**config.mk**
```make
export PLATFORM = ihp-sg13g2
export DESIGN_NAME = qam16_mapper
export DESIGN_NICKNAME = d
export VERILOG_FILES = /design/src/rtl/qam16_mapper_pkg.sv /design/src/rtl/qam16_mapper_sym_fifo.sv /design/src/rtl/qam16_mapper.sv
export SDC_FILE = /design/constraint.sdc
export NUM_CORES = 1
export LEC_CHECK = 0
export BUFFER_PORTS_ARGS = -buffer_cell sg13g2_buf_1
export CAP_MARGIN = 15
export CORE_MARGIN = 18
export CORE_UTILIZATION = 50
export DETAILED_ROUTE_END_ITERATION = 16
export PLACE_DENSITY = 0.8
export SYNTH_ARGS = -nofsm -noshare
export SYNTH_HDL_FRONTEND = slang
export SYNTH_HIERARCHICAL = 1
export SYNTH_SLANG_ARGS = --single-unit
```
**constraint.sdc**
```tcl
create_clock -name clk -period 1.85 [get_ports clk]
set_clock_uncertainty 0.05 [all_clocks]
set_input_delay 0.185 -clock clk [delete_from_list [all_inputs] [get_ports clk]]
set_output_delay 0.185 -clock clk [all_outputs]
set_load 0.005 [all_outputs]
```
**src/rtl/qam16_mapper_pkg.sv**
```systemverilog
// Shared QAM16 constellation definitions: 3-bit signed levels and the Gray-to-level map,
// used by both the transmit mapper and the receive-side demapper.
package qam16_mapper_pkg;

  localparam int SYM_W = 4;

  localparam logic [2:0] LVL_M3   = 3'b101;
  localparam logic [2:0] LVL_M1   = 3'b111;
  localparam logic [2:0] LVL_P1   = 3'b001;
  localparam logic [2:0] LVL_P3   = 3'b011;
  localparam logic [2:0] LVL_ZERO = 3'b000;

  typedef logic [SYM_W-1:0] symbol_t;

  // Gray-coded pair to level: adjacent levels differ by one bit
  function automatic logic [2:0] gray_to_level(input logic [1:0] g);
    logic [2:0] lvl;
    case (g)
      2'b00:   lvl = LVL_M3;
      2'b01:   lvl = LVL_M1;
      2'b11:   lvl = LVL_P1;
      default: lvl = LVL_P3;
    endcase
    return lvl;
  endfunction

endpackage

```
**src/rtl/qam16_mapper_sym_fifo.sv**
```systemverilog
// Two-entry symbol queue between the bit assembler and the symbol-rate mapper.
// A push into a full queue is accepted only when a pop happens on the same edge.
module sym_fifo
  import qam16_mapper_pkg::*;
(
  input  logic       clk,
  input  logic       rst_n,
  input  logic       push,
  input  symbol_t    wdata,
  input  logic       pop,
  output symbol_t    rdata,
  output logic       full,
  output logic       empty,
  output logic [1:0] count
);

  symbol_t mem [2];
  logic    wr_ptr;
  logic    rd_ptr;
  logic    do_push;
  logic    do_pop;

  assign full    = (count == 2'd2);
  assign empty   = (count == 2'd0);
  assign do_pop  = pop && !empty;
  assign do_push = push && (!full || do_pop);
  assign rdata   = mem[rd_ptr];

  always_ff @(posedge clk or negedge rst_n) begin
    if (!rst_n) begin
      wr_ptr <= 1'b0;
      rd_ptr <= 1'b0;
      count  <= 2'd0;
    end else begin
      if (do_push) wr_ptr <= ~wr_ptr;
      if (do_pop)  rd_ptr <= ~rd_ptr;
      case ({do_push, do_pop})
        2'b10:   count <= count + 2'd1;
        2'b01:   count <= count - 2'd1;
        default: count <= count;
      endcase
    end
  end

  // Storage needs no reset; the pointers and count define what is valid
  always_ff @(posedge clk) begin
    if (do_push) mem[wr_ptr] <= wdata;
  end

endmodule

```
**src/rtl/qam16_mapper.sv**
```systemverilog
// Serial-bit to QAM16 I/Q mapper: assembles 4-bit symbols, queues them, and emits one
// Gray-mapped I/Q pair per SPS-cycle symbol period, held stable for the whole period.
module qam16_mapper
  import qam16_mapper_pkg::*;
#(
  parameter int SPS = 8
) (
  input  logic       clk,
  input  logic       rst_n,
  input  logic       din,
  input  logic       din_valid,
  output logic       din_ready,
  output logic [2:0] I,
  output logic [2:0] Q,
  output logic       sym_strobe,
  output logic       underflow,
  output logic       underflow_sticky
);

  localparam int PW = $clog2(SPS);

  if ((SPS < 2) || (SPS > 64) || ((SPS & (SPS - 1)) != 0)) begin : g_bad_sps
    $error("qam16_mapper: SPS must be a power of two in 2..64");
  end

  logic [PW-1:0] phase;
  logic [1:0]    bit_cnt;
  logic [2:0]    sr;
  logic          accept;
  logic          sym_done;
  logic          boundary;
  symbol_t       head;
  logic          fifo_full;
  logic          fifo_empty;
  logic [1:0]    fifo_count;

  assign boundary   = (phase == PW'(SPS - 1));
  assign sym_strobe = (phase == '0);
  assign din_ready  = !((bit_cnt == 2'd3) && fifo_full);
  assign accept     = din_valid && din_ready;
  assign sym_done   = accept && (bit_cnt == 2'd3);

  sym_fifo u_fifo (
    .clk   (clk),
    .rst_n (rst_n),
    .push  (sym_done),
    .wdata ({sr, din}),
    .pop   (boundary),
    .rdata (head),
    .full  (fifo_full),
    .empty (fifo_empty),
    .count (fifo_count)
  );

  always_ff @(posedge clk or negedge rst_n) begin
    if (!rst_n) phase <= '0;
    else        phase <= phase + PW'(1);
  end

  always_ff @(posedge clk or negedge rst_n) begin
    if (!rst_n) begin
      bit_cnt <= 2'd0;
      sr      <= 3'd0;
    end else if (accept) begin
      if (bit_cnt == 2'd3) begin
        bit_cnt <= 2'd0;
      end else begin
        sr      <= {sr[1:0], din};
        bit_cnt <= bit_cnt + 2'd1;
      end
    end
  end

  // I/Q only change at the period boundary, so they are stable across phases 0..SPS-1
  always_ff @(posedge clk or negedge rst_n) begin
    if (!rst_n) begin
      I                <= LVL_ZERO;
      Q                <= LVL_ZERO;
      underflow        <= 1'b0;
      underflow_sticky <= 1'b0;
    end else begin
      underflow        <= boundary && fifo_empty;
      underflow_sticky <= underflow_sticky || (boundary && fifo_empty);
      if (boundary) begin
        if (!fifo_empty) begin
          I <= gray_to_level(head[3:2]);
          Q <= gray_to_level(head[1:0]);
        end else begin
          I <= LVL_ZERO;
          Q <= LVL_ZERO;
        end
      end
    end
  end

  assert property (@(posedge clk) disable iff (!rst_n)
    (fifo_full == (fifo_count == 2'd2)) && (fifo_empty == (fifo_count == 2'd0)));

endmodule

```
==> run metrics, run 1 <==
run status=finished, final reports clean; synthesized area per cell=21.7 sq um; PortBufs=13; Tapcells=0; Via density=5.97; starting DRC count in detailed routing=39; Root Buffer=buf_2; Metal4 WL=21 um; H-tree depth=2; CP top delay family=simple AND/OR/NAND/NOR gates; Antenna Violating Nets Remaining=0; Initial Utilization=51.8%; worst-skew pair later-pin latency=0.21 ns; GRT Overall Usage=4.26%; Worst-Margin Slew=0.314 ns; Max Clk Rate=701 MHz; Avg WL per Cell=21.8 um; Post-CTS Setup Repair Bufs=0; max-fanout violation count=0; CTS hold repair buffers=0; fin crit share=77.2%; clock share of power=9.7%; Max VDD drop=5.73 mV; TritonCTS clock tree=done; die area=10400 sq um; Critical Path AT=1.48 ns; initial antenna violation count=0; Setup crit end kind=register; CP max stage delay=0.27 ns; DRT Pass-1 Iters=4; mux share of post-synthesis cell area=12.5%; DIE WIDTH=102 um; Final setup violation count=0; Buf+Inv Stages, Crit Path=2; Pwr per Cell Area=745 nW/um^2; pre-CTS WS=0.489 ns; final setup TNS=0 ns; Pint=0.00138 W; worst path cell trace=nand2b_2 -> inv_1 -> nor3_1 -> buf_1 -> and2_1 -> o21ai_1 -> mux2_1; fillcell total=227; routed via count=758; HP Class=input port to register; CP Max Fanout=8; largest family of logic cells by synthesized area=multiplexers; xor/xnor share of the synthesized area=4.68%; clock sink count=27; post-synthesis compound-gate area fraction=6.26%; # nets final=132; Unique masters post-synth=26; gr ovfl total=0; minimum clock period=1.43 ns; CP Launch Type=register; most common cell after layout, fill and taps aside=dfrbpq_1; Pins Over Slew Limit=0; WL Metal2=1.49 mm; HPWL after DPL=2.16 mm; DRC=0; Routed Metal3 length=1.25 mm; vias in the first global route=796; Post-Synthesis Cells=100; first-pass GRT wire length=4.75 mm; final wirelength=2.76 mm; simple-gate share of the synthesized area=11.2%; Comb power frac=21.5%; sequential fraction of the synthesis area=60.9%; share of layout cells above drive strength 1=7.87%; max_slew headroom=87.5%; slowest CP cell=dfrbpq_1; RePlAce Congestion=0.470; final hold vios=0; Worst Path Required=1.90 ns; mapped cell area=2170 sq um; # IOs=14; Yosys reg bits=27; largest buffer count on any clock path=2; max-cap check violation count=0; switching pwr=0.000370 W; largest net degree at the start of global routing=9; Core ar.=4190 sq um; most frequent cells in the layout=dfrbpq_1, buf_1, mux2_1, tiehi; sequential share of power=68.8%; RSZ-0062 raised after global routing=false; fin worst setup slack=0.423 ns; Die Y=102 um; CP Class=register to register; Net Sw Frac=21.1%; CTS Buf Count=5; Layout area overhead=8.27%; diodes inserted=0; Post-CTS Resized=0; clock slew at reported path FFs=0.08 ns; Leakage=126 nW; Row Count=17; warnings from Yosys=4
[synth_stat cells]
library cell / number / area [sq um]
dfrbpq_1: 27 / 1320
buf_4: 1 / 14.5
nand3b_1: 1 / 12.7
nand2b_1: 1 / 9.07
a21o_1: 2 / 25.4
xnor2_1: 5 / 72.6
nand2b_2: 2 / 29.0
o21ai_1: 7 / 63.5
and2_2: 1 / 10.9
and2_1: 2 / 18.1
a21oi_1: 4 / 36.3
and4_2: 1 / 16.3
nand2_1: 5 / 36.3
inv_1: 6 / 32.7
inv_4: 1 / 10.9
a22oi_1: 1 / 10.8
buf_1: 1 / 7.26
buf_8: 1 / 23.6
nor3_1: 5 / 45.4
nor2b_1: 1 / 9.07
nand3_1: 2 / 18.1
nor2_1: 4 / 29.0
mux2_1: 15 / 272
tiehi: 1 / 7.26
xor2_1: 2 / 29.0
or2_1: 1 / 9.07
[area by class of cell]
class                           count  area, sq um  share of cell area, %
Tie cell                            8         58.1                   2.47
Clock buffer                        5         45.4                   1.93
Timing Repair Buffer               17          123                   5.25
Sequential cell                    27         1320                   56.3
Clock inverter                      1         5.44                  0.231
Inverter                            7         43.5                   1.85
Multi-Input combinational cell     62          753                   32.0
[through the flow]
stage / total power (W) / hold slack [ns] / instance area [sq um] / std cells / util (%)
2_1_floorplan: 0.00150 / 0.219 / 2220 / 107 / -
3_3_place_gp: 0.00158 / 0.220 / 2300 / 121 / 54.8
3_5_place_dp: 0.00160 / 0.226 / 2300 / 121 / 54.8
4_1_cts: 0.00176 / 0.124 / 2350 / 127 / 56.1
5_1_grt: 0.00184 / 0.107 / 2350 / 127 / 56.1
6_report: 0.00175 / 0.131 / 2350 / 127 / 56.1
[final timing paths]
check,endpoint,startpoint,cells after the start,slack [ns]
worst max-delay path,u_fifo/mem[1][2]$_DFFE_PP_,u_fifo/count[0]$_DFFE_PN0P_,7,0.42
worst min-delay path,bit_cnt[0]$_DFFE_PN0P_,din_valid,3,0.13
worst max register to register,u_fifo/mem[1][2]$_DFFE_PP_,u_fifo/count[0]$_DFFE_PN0P_,7,0.42
worst min register to register,I[1]$_DFFE_PN0P_,I[1]$_DFFE_PN0P_,2,0.25
max in group asynchronous,phase[0]$_DFF_PN0_,rst_n,2,1.25
min in group asynchronous,u_fifo/count[0]$_DFFE_PN0P_,rst_n,1,0.21
[layer usage]
metal / part of all wire (%) / global-route usage, %
Metal2: 54 / 11.1
Metal3: 45 / 6.58
Metal4: 0.76 / 0
Metal5: 0 / 0
[worst reg2reg max path, stage delays in order (launching register included)]
cell and delay (ns):
dfrbpq_1 0.27, nand2b_2 0.14, inv_1 0.05, nor3_1 0.16, buf_1 0.20, and2_1 0.12, o21ai_1 0.14, mux2_1 0.18
[power groups by stage]
| stage | Combinational [W] | Clock (W) | Sequential, W |
|---|---|---|---|
| final | 0.000376 | 0.000170 | 0.00120 |
| after global routing | 0.000422 | 0.000197 | 0.00122 |
| after CTS | 0.000380 | 0.000178 | 0.00121 |
| after detailed placement | 0.000376 | 0 | 0.00122 |
| after global placement | 0.000368 | 0 | 0.00121 |
| after floorplan | 0.000308 | 0 | 0.00119 |
[sequential cells by signal, indices dropped and copies added (netlist names)]
signal,cells
bit_cnt,2
u_fifo/rd_ptr,1
phase,3
sr,3
underflow,1
Q,2
I,3
underflow_sticky,1
u_fifo/mem,8
u_fifo/wr_ptr,1
u_fifo/count,2
[cell families after synthesis]
logic type             count (synthesis)
AO/OA/AOI/OAI                         14
XOR/XNOR                               7
buffers and inverters                 10
flip-flops                            27
multiplexers                          15
other                                  1
AND/OR/NAND/NOR                       26
Power figures use the tool's default switching activity.
==> run 2, diff against run 1 <==
Settings changed: ABC_AREA set to 1, PLACE_DENSITY 0.8 to 0.83.
Clock period 1.85 ns to 1.18 ns, I/O delays scaled along.
==> run 2 against run 1 <==
Net effect:
- count of clock-buffer cells in the layout unchanged
- die area up 2.5%
- fmax grew 27%
- critical path type unchanged
- critical endpoint is now u_fifo/mem[0][2]$_DFFE_PP_
- largest cell class unchanged
- largest power group unchanged
==> run metrics, run 2 <==
synthesized area per cell=17.1 sq um (-21%); Post-Synthesis Cells=132 (+32%); max-fanout violation count=0 (unchanged); final wirelength=3.21 mm (+16%); worst-skew pair later-pin latency=0.21 ns (about the same); clock sink count=27 (unchanged); Final setup violation count=0 (unchanged); Max VDD drop=6.49 mV (+13%); largest buffer count on any clock path=2 (unchanged); Buf+Inv Stages, Crit Path=4 (+2); Commonest cells post-synth=nand2_1, dfrbpq_1, inv_1; CP Class=register to register; Critical Path AT=1.16 ns (-0.32 ns); clock slew at reported path FFs=0.08 ns (about the same); Largest register FFs=8 (unchanged); # IOs=14 (unchanged); Core ar.=4290 sq um (+2.2%); Unique masters post-synth=22 (-15%); CP Max Fanout=8 (unchanged); DRT Pass-1 Iters=3 (-1); sequential fraction of the synthesis area=58.6% (-2.3 points); Leakage=118 nW (-6.5%); CTS Buf Count=5 (unchanged); Avg WL per Cell=19.2 um (-12%); CP top delay family=simple AND/OR/NAND/NOR gates; # nets final=172 (+30%); max_slew headroom=90.6% (+3.1 points); share of layout cells above drive strength 1=11.4% (+3.5 points); Setup crit end kind=register; Yosys reg bits=27 (unchanged); warnings from Yosys=4 (unchanged); fillcell total=238 (+4.8%); routed via count=923 (+22%); Root Buffer=buf_2; diodes inserted=0 (unchanged); Metal4 WL=39 um (+86%); H-tree depth=2 (unchanged); Biggest register=u_fifo/mem; Worst-Margin Slew=0.237 ns (-0.0779 ns); mapped cell area=2260 sq um (+3.8%); Synth top area share=58.6% (-2.3 points); worst path cell trace=inv_4 -> nand2_1 -> inv_1 -> nor3_2 -> buf_2 -> buf_2 -> nand4_1 -> nand2_1; Worst Path Required=1.22 ns (-0.68 ns); WL Metal2=1.81 mm (+22%); HP Class=input port to register; max-cap check violation count=0 (unchanged); most frequent cells in the layout=nand2_1, dfrbpq_1, buf_1, inv_1, buf_2; GRT Overall Usage=4.61% (+0.35 points); synth top area cells=dfrbpq_1, nand2_1, nand4_1; HPWL after DPL=2.49 mm (+15%); most common cell after layout, fill and taps aside=nand2_1; RePlAce Congestion=0.474 (+0.72%); largest area contributor in the netlist=dfrbpq_1; minimum clock period=1.12 ns (-0.306 ns); PortBufs=13 (unchanged); DIE WIDTH=103 um (+1.2%); Tapcells=0 (unchanged); TritonCTS clock tree=done; main flop type after synthesis=dfrbpq_1; first-pass GRT wire length=5.27 mm (+11%); Routed Metal3 length=1.35 mm (+7.9%); run status=finished, final reports clean; Initial Utilization=52.6% (+0.83 points); Via density=5.53 (-7.4%); gr ovfl total=0 (unchanged); pre-CTS WS=-0.0121 ns (-0.501 ns); Pins Over Slew Limit=0 (unchanged); starting DRC count in detailed routing=66 (+69%); DRC=0 (unchanged); Pwr per Cell Area=1010 nW/um^2 (+36%); fin worst setup slack=0.0590 ns (-0.364 ns); largest net degree at the start of global routing=9 (unchanged); slowest CP cell=dfrbpq_2; Power, Total=0.00257 W (+47%); Row Count=17 (unchanged); initial antenna violation count=0 (unchanged); CP max stage delay=0.23 ns (-0.04 ns); final hold vios=0 (unchanged); CP Launch Type=register; die area=10600 sq um (+2.5%); Die Y=103 um (+1.2%); reg2reg setup slack=0.06 ns (-0.36 ns); fin crit share=95.0% (+18 points); Layout area overhead=12.3%; Antenna Violating Nets Remaining=0 (unchanged); Max Clk Rate=892 MHz (+27%); vias in the first global route=936 (+18%); most common cell in the synthesized netlist=nand2_1
-- run 2: cell type report --
type	instances	area, sq um	area share [%]
repair buffers	25	196	7.74
multi-input cells	85	800	31.6
tie cells	8	58.1	2.29
flip-flops and latches	27	1320	52.3
clock inverters	1	5.44	0.215
inverters	16	103	4.08
clock buffers	5	45.4	1.79
-- run 2: kinds of logic after synthesis --
kind of cell	Yosys count	share of synthesized area, %
other cells	1	0.322
compound gates	10	4.26
mux	4	3.22
buf+inv	19	5.87
xor+xnor	6	3.86
simple gates	65	23.8
flops	27	58.6
-- run 2: routing by layer --
metal / up-vias / share of wire [%] / track usage [%]
Metal3: 10 / 42 / 6.69
Metal5: - / 0 / 0
Metal2: 408 / 57 / 12.5
Metal1: 505 / - / -
Metal4: 0 / 1.2 / 0
-- run 2: repair_timing --
action / CTS / global route
setup endpoints to repair: 6 / 11
setup buffers: 0 / 4
hold buffers: 0 / 0
pin swaps: 0 / 0
gates resized for setup: 1 / 3
-- run 2: final timing paths --
kind | start | to | cells past startpoint
setup / recovery | u_fifo/count[0]$_DFFE_PN0P_ | u_fifo/mem[0][2]$_DFFE_PP_ | 8
hold / removal | din | sr[0]$_DFFE_PN0P_ | 3
setup reg to reg | u_fifo/count[0]$_DFFE_PN0P_ | u_fifo/mem[0][2]$_DFFE_PP_ | 8
hold reg to reg | underflow_sticky$_DFF_PN0_ | underflow_sticky$_DFF_PN0_ | 2
max in group asynchronous | rst_n | sr[0]$_DFFE_PN0P_ | 2
min in group asynchronous | rst_n | phase[0]$_DFF_PN0_ | 1
-- run 2: worst reg2reg max path, delay by kind of cell, from the launching register on --
family	cells	stage delay, ns
buffers and inverters	4	0.35
flip-flops	1	0.23
AND/OR/NAND/NOR	4	0.37
-- run 2: stage by stage --
stage / utilization [%] / setup TNS (ns) / hold WS, ns / instance area (sq um) / std cells
global placement: 56.7 / 0 / 0.217 / 2430 / 157
detailed placement: 56.7 / -0.0121 / 0.221 / 2430 / 157
finish: 59.1 / 0 / 0.0581 / 2530 / 167
global route: 59.1 / -0.0164 / 0.0634 / 2530 / 167
CTS: 58.0 / 0 / 0.0532 / 2490 / 163
floorplan: - / 0 / 0.165 / 2310 / 139
-- run 2: where the power goes --
group,total [W],internal [W],switching [W]
combinational,0.000542,0.000257,0.000284
clock,0.000270,0.0000881,0.000182
sequential,0.00175,0.00162,0.000138
total,0.00257,0.00196,0.000604
==> run 3, diff against run 2 <==
Settings changed: BUFFER_PORTS_ARGS -buffer_cell sg13g2_buf_1 to not set, CORE_UTILIZATION 50 to 54, DONT_BUFFER_PORTS set to 1, PLACE_DENSITY 0.83 to 0.84.
==> run 3 against run 2 <==
Net effect:
- utilization increased by 5.1 points
- sequential share of layout area rose by 0.87 points
- register-to-register slack improved by 0.04 ns
- routed wire length is 2.2% lower
- largest power group unchanged
==> run metrics, run 3 (same netlist as run 2, synthesis figures left out) <==
Critical Path AT=1.11 ns (-0.05 ns); Buf+Inv Stages, Crit Path=3 (-1); Design Area, Final=2490 sq um (-1.5%); fin cells=158 (-5.4%); vias in the first global route=843 (-9.9%); Max Clk Rate=923 MHz (+3.4%); max-fanout violation count=0 (unchanged); HP Class=input port to register; TritonCTS clock tree=done; DRT Pass-1 Iters=4 (+1); Biggest register=u_fifo/mem; DRC=0 (unchanged); CP top delay family=simple AND/OR/NAND/NOR gates; CP Launch Type=register; Avg WL per Cell=19.9 um (+3.4%); minimum clock period=1.08 ns (-0.0372 ns); Final setup violation count=0 (unchanged); Initial Utilization=58.0% (+5.4 points); largest net degree at the start of global routing=20 (+11); Setup crit end kind=register; CP dominant cell by count=nand3_1; fin crit share=91.8% (-3.2 points); largest buffer count on any clock path=2 (unchanged); Pins Over Slew Limit=0 (unchanged); clock slew at reported path FFs=0.07 ns (about the same); Cells after DPL=141 (-10%); Power, Total=0.00254 W (-1.0%); # nets final=163 (-5.2%); diodes inserted=0 (unchanged); first-pass GRT wire length=5.01 mm (-4.9%); worst path cell trace=inv_1 -> nor2_2 -> inv_4 -> nand3_1 -> nand3_1 -> buf_4 -> nor2b_1; Tapcells=0 (unchanged); Antenna Violating Nets Remaining=0 (unchanged); max-cap check violation count=0 (unchanged); max_slew headroom=90.8% (+0.21 points); share of layout cells above drive strength 1=12.0% (+0.65 points); most frequent cells in the layout=nand2_1, dfrbpq_1, inv_1, buf_1; worst-skew pair later-pin latency=0.20 ns (about the same); Largest register FFs=8 (unchanged); RePlAce Congestion=0.476 (+0.51%); Leakage=98.9 nW (-16%); gr ovfl total=0 (unchanged); Row Count=16 (-1); final setup TNS=0 ns (unchanged); # IOs=14 (unchanged); initial antenna violation count=0 (unchanged); DIE WIDTH=101 um (-2.5%); CP Max Fanout=6 (-2); final wirelength=3.14 mm (-2.2%); starting DRC count in detailed routing=59 (-11%); HPWL after DPL=2.29 mm (-8.0%); placed cell area=2320 sq um (-4.8%); CP max stage delay=0.21 ns (-0.02 ns); die area=10100 sq um (-4.9%); Via density=5.70 (+3.2%); routed via count=901 (-2.4%); reg2reg setup slack=0.1 ns (+0.04 ns); Worst-Margin Slew=0.231 ns (-0.00529 ns); Pwr per Cell Area=1020 nW/um^2 (+0.49%); CP Class=register to register; H-tree depth=2 (unchanged); run status=finished, final reports clean; Max VDD drop=9.24 mV (+42%); clock sink count=27 (unchanged); PortBufs=0 (-13); Core ar.=3890 sq um (-9.3%); Worst Path Required=1.21 ns (about the same); CTS Buf Count=5 (unchanged); hold slack=0.0913 ns (+0.0332 ns); Layout area overhead=10.6%; Root Buffer=buf_2; GRT Overall Usage=4.65% (+0.040 points); slowest CP cell=dfrbpq_1; most common cell after layout, fill and taps aside=nand2_1; Die Y=101 um (-2.5%); final hold vios=0 (unchanged)
run 3: changes by cell type in the layout (fill, tap and decap cells not counted), sizes merged:
cell / change
buf: -12
dlygate4sd3: +3
run 3: per-stage QoR:
| stage | setup WS (ns) | utilization (%) |
|---|---|---|
| 3_5_place_dp | 0.0254 | 59.5 |
| 6_report | 0.0962 | 64.1 |
| 4_1_cts | 0.0272 | 62.1 |
| 2_1_floorplan | 0.0362 | - |
| 3_3_place_gp | 0.0835 | 59.5 |
| 5_1_grt | -0.00654 | 64.1 |
run 3: per-layer routing:
metal,global-route usage (%),up-vias,routed length (um)
Metal4,0.0990,0,160
Metal5,0,-,0
Metal2,12.6,385,1620
Metal1,-,490,-
Metal3,6.64,26,1360
run 3: final cells by class:
cell class | count | area, sq um
tie cells | 8 | 58.1
inverters | 16 | 103
flip-flops and latches | 27 | 1330
clock buffers | 5 | 45.4
multi-input cells | 85 | 800
clock inverters | 1 | 5.44
repair buffers | 16 | 156
fillers | 194 | 1400
run 3: timing repair:
item / 4_1_cts / 5_1_grt
pin swaps: 0 / 1
setup buffers: 0 / 5
endpoints found under the setup margin: 3 / 9
gates resized for setup: 1 / 4
hold buffers: 3 / 0
hold endpoints to repair: 24 / 0
run 3: final timing paths:
kind                                          from                        end  depth (start not counted)
worst max-delay path            phase[2]$_DFF_PN0_  u_fifo/wr_ptr$_DFFE_PN0P_                          7
min in group asynchronous                    rst_n           Q[2]$_DFFE_PN0P_                          2
worst max register to register  phase[2]$_DFF_PN0_  u_fifo/wr_ptr$_DFFE_PN0P_                          7
max in group asynchronous                    rst_n           I[0]$_DFFE_PN0P_                          3
worst min register to register  phase[0]$_DFF_PN0_         phase[0]$_DFF_PN0_                          1
worst min-delay path                     din_valid          sr[0]$_DFFE_PN0P_                          4
run 3: report_power, final:
part	total (W)	switching [W]	internal (W)
registers	0.00178	0.000159	0.00162
logic	0.000498	0.000252	0.000246
clock network	0.000262	0.000174	0.0000879
total	0.00254	0.000586	0.00195
run 3: worst reg2reg max path: stages (launching register included):
cell,delay (ns)
dfrbpq_1,0.21
inv_1,0.08
nor2_2,0.07
inv_4,0.04
nand3_1,0.21
nand3_1,0.09
buf_4,0.12
nor2b_1,0.10
